==> src/rtl/mat_stream_driver.sv <==
// Byte-stream front end for the 2x2 matmul core: assembles A/B from a valid/ready
// byte stream, waits the core latency, captures C and streams it back out.
module mat_stream_driver #(
    parameter int unsigned MAT_LATENCY = 2
) (
    input  logic        clk,
    input  logic        rst,
    input  logic [7:0]  s_data,
    input  logic        s_valid,
    output logic        s_ready,
    output logic [7:0]  m_data,
    output logic        m_valid,
    input  logic        m_ready,
    output logic [31:0] A,
    output logic [31:0] B,
    input  logic [31:0] C,
    output logic        busy,
    output logic [15:0] op_count
);
    localparam int unsigned LAT_W = 4;
    localparam int unsigned IDX_W = 2;

    typedef enum logic [2:0] {
        IDLE,
        LOAD_A,
        LOAD_B,
        WAIT,
        SEND
    } state_t;

    state_t             state;
    logic [IDX_W-1:0]   idx;
    logic [IDX_W-1:0]   idx_nxt;
    logic [LAT_W-1:0]   lat_cnt;
    logic [31:0]        result;
    logic [4:0]         cur_base;
    logic [4:0]         nxt_base;

    // Bit offsets of the current and following byte lanes
    assign idx_nxt  = idx + IDX_W'(1);
    assign cur_base = {idx, 3'b000};
    assign nxt_base = {idx_nxt, 3'b000};

    always_ff @(posedge clk or negedge rst) begin
        if (!rst) begin
            state    <= IDLE;
            idx      <= '0;
            lat_cnt  <= '0;
            result   <= '0;
            A        <= '0;
            B        <= '0;
            op_count <= '0;
            s_ready  <= 1'b0;
            m_valid  <= 1'b0;
            m_data   <= '0;
            busy     <= 1'b0;
        end else begin
            case (state)
                IDLE: begin
                    state   <= LOAD_A;
                    idx     <= '0;
                    s_ready <= 1'b1;
                end
                LOAD_A: begin
                    if (s_valid && s_ready) begin
                        A[cur_base +: 8] <= s_data;
                        idx              <= idx_nxt;
                        if (idx == IDX_W'(3)) begin
                            state <= LOAD_B;
                        end
                    end
                end
                LOAD_B: begin
                    if (s_valid && s_ready) begin
                        B[cur_base +: 8] <= s_data;
                        idx              <= idx_nxt;
                        if (idx == IDX_W'(3)) begin
                            state   <= WAIT;
                            lat_cnt <= LAT_W'(MAT_LATENCY);
                            s_ready <= 1'b0;
                            busy    <= 1'b1;
                        end
                    end
                end
                WAIT: begin
                    // Capture C on the edge that ends the last latency cycle
                    if (lat_cnt == '0) begin
                        result  <= C;
                        state   <= SEND;
                        m_valid <= 1'b1;
                        m_data  <= C[7:0];
                    end else begin
                        lat_cnt <= lat_cnt - LAT_W'(1);
                    end
                end
                SEND: begin
                    if (m_ready) begin
                        idx <= idx_nxt;
                        if (idx == IDX_W'(3)) begin
                            op_count <= op_count + 16'd1;
                            state    <= LOAD_A;
                            m_valid  <= 1'b0;
                            m_data   <= '0;
                            s_ready  <= 1'b1;
                            busy     <= 1'b0;
                        end else begin
                            m_data <= result[nxt_base +: 8];
                        end
                    end
                end
                default: begin
                    state   <= IDLE;
                    idx     <= '0;
                    s_ready <= 1'b0;
                    m_valid <= 1'b0;
                    m_data  <= '0;
                    busy    <= 1'b0;
                end
            endcase
        end
    end

endmodule

==> config.mk <==
export PLATFORM = asap7
export DESIGN_NAME = mat_stream_driver
export DESIGN_NICKNAME = d
export VERILOG_FILES = /design/src/rtl/mat_stream_driver.sv
export SDC_FILE = /design/constraint.sdc
export NUM_CORES = 1
export LEC_CHECK = 0
export BUFFER_PORTS_ARGS = -buffer_cell BUFx2_ASAP7_75t_R
export CAP_MARGIN = 0
export CORE_MARGIN = 1
export CORE_UTILIZATION = 40
export CORNER = BC
export CTS_CLUSTER_SIZE = 20
export DETAILED_ROUTE_END_ITERATION = 10
export PLACE_DENSITY_LB_ADDON = 0.05
export SKIP_LAST_GASP = 1
export SYNTH_ARGS = -nofsm -noshare
export SYNTH_HDL_FRONTEND = slang
export SYNTH_SLANG_ARGS = --single-unit
==> constraint.sdc <==
# times in ps, capacitances in fF
create_clock -name clk -period 460 [get_ports clk]
set_input_delay 46 -clock clk [delete_from_list [all_inputs] [get_ports clk]]
set_output_delay 46 -clock clk [all_outputs]
set_load 1 [all_outputs]
==> results of run 1 <==
==> power by group through the flow <==
stage	Combinational, W	Sequential, W	Clock (W)
floorplan	0.000659	0.000744	0
global placement	0.000813	0.000783	0
detailed placement	0.000823	0.000785	0
CTS	0.000829	0.000776	0.000447
global route	0.000870	0.000787	0.000461
finish	0.000821	0.000774	0.000442
==> final timing paths <==
path / cells after the start / startpoint / slack (ps) / endpoint
max: 5 / state[1] / 159 / B[13]
min: 2 / rst / 4 / op_count[12]
min in group clk: 3 / C[8] / 8 / result[8]
max in group asynchronous: 3 / rst / 377 / m_data[6]
max reg2reg: 5 / state[1] / 159 / B[13]
min reg2reg: 1 / lat_cnt[3] / 42 / lat_cnt[3]
==> worst max-delay path, stage by stage (launching register included) <==
cell and delay [ps]:
DFFASRHQNx1 76, INVx1 36, AND5x1 78, BUFx6f 35, AND2x2 28, AO21x1 17
==> stage by stage <==
step	instances	setup slack, ps	power (W)	utilization, %	hold slack (ps)
2_1_floorplan	744	271	0.00140	-	29.1
3_3_place_gp	963	176	0.00160	48.1	40.8
3_5_place_dp	964	168	0.00161	48.2	41.9
4_1_cts	1020	165	0.00205	51.2	5.77
5_1_grt	1020	152	0.00212	51.2	3.34
6_report	1020	159	0.00204	51.2	4.27
==> what timing repair did <==
item                                   CTS  global route
setup buffers                            0             0
endpoints found under the hold margin   31             0
hold buffers                            25             0
==> layer usage <==
layer | global-route usage (%) | part of all wire (%) | up-vias
M7 | 0 | 0 | -
M2 | 19.6 | 39 | 3637
M5 | 2.40 | 3.3 | 0
M6 | 0 | 0 | 0
M1 | - | - | 2488
M3 | 17.1 | 50 | 349
M4 | 2.77 | 7.4 | 75
==> cells in the final DEF, fill, tap and decap left out, drive strengths merged, types with 8 or more instances in the layout <==
master,synthesis,layout
OA22,9,9
TIEHI,1,124
AO221,10,10
OR4,8,8
BUF,33,190
OR3,8,8
AO21,95,95
OA21,16,16
AND2,18,18
AND3,15,15
AOI21,67,67
INV,119,128
DFFASRHQN,124,124
XNOR2,14,14
NAND2,12,12
NOR2,29,29
OA211,10,10
==> cell type report <==
type                       instances  area (um2)
fill                            1315         110
tie                              124        5.42
inverter                         119        5.22
timing repair buffer             168        12.7
clock buffer                      22        4.26
sequential                       124        47.0
clock inverter                     9       0.729
multi-input combinational        344        36.5
tap                              110        3.21
==> registers in the layout, indices dropped and copies added, names as in the netlist <==
name,flops
lat_cnt,4
m_data,8
A,32
m_valid,1
idx,2
busy,1
s_ready,1
result,24
op_count,16
B,32
state,3
==> cell families (layout without fill, tap and decap cells) <==
group | count (synthesis) | count (layout) | synth area share, %
compound gates | 214 | 214 | 24.8
buf+inv | 152 | 318 | 9.02
flops | 124 | 124 | 51.2
simple gates | 114 | 114 | 12.1
xor+xnor | 15 | 15 | 2.70
fa+ha+maj | 1 | 1 | 0.143
other cells | 1 | 124 | 0.0476
==> metrics.yaml, run 1 <==
status:
  status: "completed"
floorplanning:
  initial_utilization_pct: 40.9
  core_area_um2: 225
  dieArea_um2: 294
  chipWidth_um: 17.2
  ios: 135
  num_rows: 55
  die_y_um: 17.2
sta:
  fin_tns_setup_ps: 0
  finalCriticalPeriod_ps: 301
  fin_crit_sh_pct: 65.5
  slew_headroom_pct: 53.3
  rsz0062_at_grt: "false"
  setup_viol: 0
  final_max_slew_viol_count: 0
  fmax_mhz: 3320
  skew_ps: 4.01
  worstMarginPinSlew_ps: 149
  finalHoldViolations: 0
cells_and_area:
  area_growth_pct: 25.3
  final_cell_area_um2: 115
  final_nets: 942
  drive_gt1_share_pct: 30.2
  num_antenna_cells: 0
logic_synthesis:
  synth_area_leaders: "DFFASRHQNx1 51%, AO21x1 9.1%, AOI21x1 8.5%"
  synth_top_flop_cell: "DFFASRHQNx1"
  syn_avg_cell_area_um2: 0.148
  netlist_instances: 621
  synth_most_common_cell: "DFFASRHQNx1"
  netlist_area_um2: 91.8
  synth_cell_types: 39
  ys_top_cells_by_count: "124 x DFFASRHQNx1, 118 x INVx1, 95 x AO21x1"
  synth_top_cell_by_area: "DFFASRHQNx1"
  synth-seq-area-share_pct: 51.2
  async_flop_share_pct: 100
  synth-seq-cells: 124
  synth_top_area_share_pct: 51.2
  yosysWarnings: 1
place:
  dpl.hpwl_um: 1470
  place_congestion: 0.558
  placed_cell_area_um2: 108
  portBuffers: 134
grt:
  grtUsageTotal_pct: 8.53
  grt_max_degree: 51
  grt_pass1_wl_um: 3250
  grt.overflow.total: 0
  grt_pass1_vias: 6303
clock_tree:
  cts_max_path_buffers: 2
  post_cts_resized: 0
  cts_buffers: 17
  cts_tree: "built"
  clkSlewWorstSetupHoldPaths_ps: 12
  clock_sinks: 124
  clock_latency_ps: 62
  cts-root-buf: "BUFx4"
  htree_levels: 4
route:
  first_pass_iters: 5
  drt_iter0_drc: 131
  num_vias: 6549
  wl_per_cell_um: 1.99
  wl_m2_um: 796
  wirelength_um: 2030
  route.detailed.drc: 0
  detail_route.vias_per_cell: 6.42
  dr_wl_m4_um: 151
  postRouteAntennaNets: 0
  wl_m3_um: 1010
setup_path:
  critPathLaunchType: "flop"
  cp.required_ps: 507
  crit_fanout: 24
  cp.arrival_ps: 348
  end_kind: "flop"
  crit_type: "reg -> reg"
pwr:
  power_density_mw_per_mm2: 17700
  pwr-share-comb_pct: 40.3
  pwr-share-clk_pct: 21.7
  p_leak_nw: 53.0
  switching_share_pct: 35.8
  power.internal_w: 0.00131
  irDropWorstVdd_mv: 4.30
  p_switching_w: 0.000728
  seqPwrFrac_pct: 38.0
flow_run:
  drv_cap: 0
min_path:
  hold_class: "in -> async"
Note: power is estimated with default switching activity, not from simulation.
==> run 2: changes to the inputs <==
==> constraint.sdc (replaced) <==
# times in ps, capacitances in fF
create_clock -name clk -period 310 [get_ports clk]
set_input_delay 31 -clock clk [delete_from_list [all_inputs] [get_ports clk]]
set_output_delay 31 -clock clk [all_outputs]
set_load 1 [all_outputs]
==> metrics.yaml, run 2 (synthesis results as in run 1) <==
grt:
  grt_pass1_vias: 6540  # +3.8%
  grtUsageTotal_pct: 8.65  # +0.13 points
  grt_pass1_wl_um: 3310  # +1.8%
  grt.overflow.total: 0  # unchanged
  grt_max_degree: 50  # -2.0%
setup_path:
  cp.arrival_ps: 280  # -68 ps
  reg2reg_to: "B[22]"
  rr_worst_depth: 4  # -1
  critPathLaunchType: "flop"
  crit_fanout: 18  # -25%
  end_kind: "flop"
  cp.required_ps: 357  # -150 ps
  timing.rr.start: "idx[1]"
  r2r_slack_ps: 76  # -82 ps
  crit_type: "reg -> reg"
cells_and_area:
  num_antenna_cells: 0  # unchanged
  mostFrequentLayoutCells: "200 x BUFx2, 124 x DFFASRHQNx1, 124 x TIEHIx1, 118 x INVx1, 95 x AO21x1"
  area_growth_pct: 29.0
  largestRegisters: "A x32, B x32, result x24"
  layout_commonest_cell: "BUFx2"
  fin_util_pct: 52.8  # +1.5 points
  final_cells: 1065  # +4.4%
  final_nets: 986  # +4.7%
  drive_gt1_share_pct: 33.5  # +3.3 points
floorplanning:
  core_area_um2: 225  # unchanged
  chipWidth_um: 17.2  # unchanged
  num_rows: 55  # unchanged
  ios: 135  # unchanged
  initial_utilization_pct: 40.9  # unchanged
  dieArea_um2: 294  # unchanged
  die_y_um: 17.2  # unchanged
pwr:
  power_density_mw_per_mm2: 25900  # +46%
  p_leak_nw: 55.0  # +3.9%
  irDropWorstVdd_mv: 6.54  # +52%
route:
  dr_wl_m4_um: 136  # -9.9%
  num_vias: 6806  # +3.9%
  drt_iter0_drc: 179  # +37%
  wl_m2_um: 832  # +4.5%
  route.detailed.drc: 0  # unchanged
  first_pass_iters: 4  # -1
  wl_per_cell_um: 1.93  # -2.9%
  detail_route.vias_per_cell: 6.39  # -0.47%
  wl_m3_um: 1030  # +1.4%
  wirelength_um: 2060  # +1.4%
  postRouteAntennaNets: 0  # unchanged
sta:
  final_max_slew_viol_count: 0  # unchanged
  skew_ps: 4.25  # +0.237 ps
  finalHoldViolations: 0  # unchanged
  fin_tns_setup_ps: 0  # unchanged
  setup_viol: 0  # unchanged
  slew_headroom_pct: 63.7  # +10 points
  fmax_mhz: 4270  # +29%
  fin_crit_sh_pct: 75.5  # +9.9 points
  rsz0062_at_grt: "false"
  finalCriticalPeriod_ps: 234  # -67.5 ps
  worstMarginPinSlew_ps: 116  # -33.2 ps
clock_tree:
  cts_tree: "built"
  cts_setup_buffers: 0  # unchanged
  cts_buffers: 17  # unchanged
  clkSlewWorstSetupHoldPaths_ps: 11  # -2 ps
  htree_levels: 4  # unchanged
  clock_sinks: 124  # unchanged
  cts-root-buf: "BUFx4"
  cts_max_path_buffers: 2  # unchanged
  clock_latency_ps: 62  # about the same
min_path:
  hold_class: "in -> reg"
  hp-start: "C[2]"
  whs_path_depth: 3
  whs_endpoint: "m_data[2]"
place:
  dpl.hpwl_um: 1480  # +0.77%
  place_congestion: 0.560  # +0.32%
  place_inst: 968  # +0.41%
  portBuffers: 134  # unchanged
flow_run:
  drv_cap: 0  # unchanged
status:
  status: "completed"
==> run 2: timing repair <==
action / CTS / global route
hold endpoints to repair: 135 / 5
hold buffers: 60 / 5
gates resized for setup: 0 / 0
==> run 2: worst max-delay path by stage <==
stage | startpoint | to | slack [ps] | depth (start not counted)
5_1_grt | idx[1] | B[20] | 67 | 4
3_3_place_gp | idx[1] | B[23] | 84 | 4
4_1_cts | idx[1] | B[20] | 75 | 4
6_report | idx[1] | B[22] | 76 | 4
3_5_place_dp | idx[1] | B[22] | 78 | 4
2_1_floorplan | state[0] | op_count[15] | 121 | 5
==> run 2: power by group <==
group          leakage (nW)  switching, W  total (W)  internal (W)
logic                  35.9      0.000620    0.00126      0.000636
clock network          4.71      0.000278   0.000677      0.000399
registers              14.5      0.000208    0.00113      0.000923
==> run 2: layout make-up <==
cell class                      count  area, um2
Fill cell                        1243        106
Sequential cell                   124       47.0
Clock buffer                       22       4.21
Timing Repair Buffer              212       15.8
Inverter                          119       5.22
Tie cell                          124       5.42
Multi-Input combinational cell    344       36.5
Clock inverter                     10       1.15
Tap cell                          110       3.21
==> run 2: worst max-delay path, stage by stage (launching register included) <==
cell	delay, ps
DFFASRHQNx1	73
INVx1	42
AND2x2	46
AND2x2	34
AO21x1	17
==> run 2: layer usage <==
layer  track usage (%)  vias to the layer above  part of all wire, %
M6                   0                        0                    0
M1                   -                     2576                    -
M5                2.16                        0                  3.0
M2                19.8                     3804                   40
M3                17.7                      344                   50
M7                   0                        -                    0
M4                2.64                       82                  6.6
==> run 2: metrics by stage <==
| stage | cell area, um2 | hold WS [ps] | power (W) | worst slack, ps |
|---|---|---|---|---|
| 2_1_floorplan | 97.2 | 14.1 | 0.00208 | 121 |
| 3_3_place_gp | 108 | 40.5 | 0.00238 | 83.5 |
| 3_5_place_dp | 108 | 41.4 | 0.00239 | 78.1 |
| 4_1_cts | 118 | 0.318 | 0.00309 | 75.1 |
| 5_1_grt | 118 | 0.158 | 0.00318 | 66.9 |
| 6_report | 118 | 2.93 | 0.00306 | 76.1 |
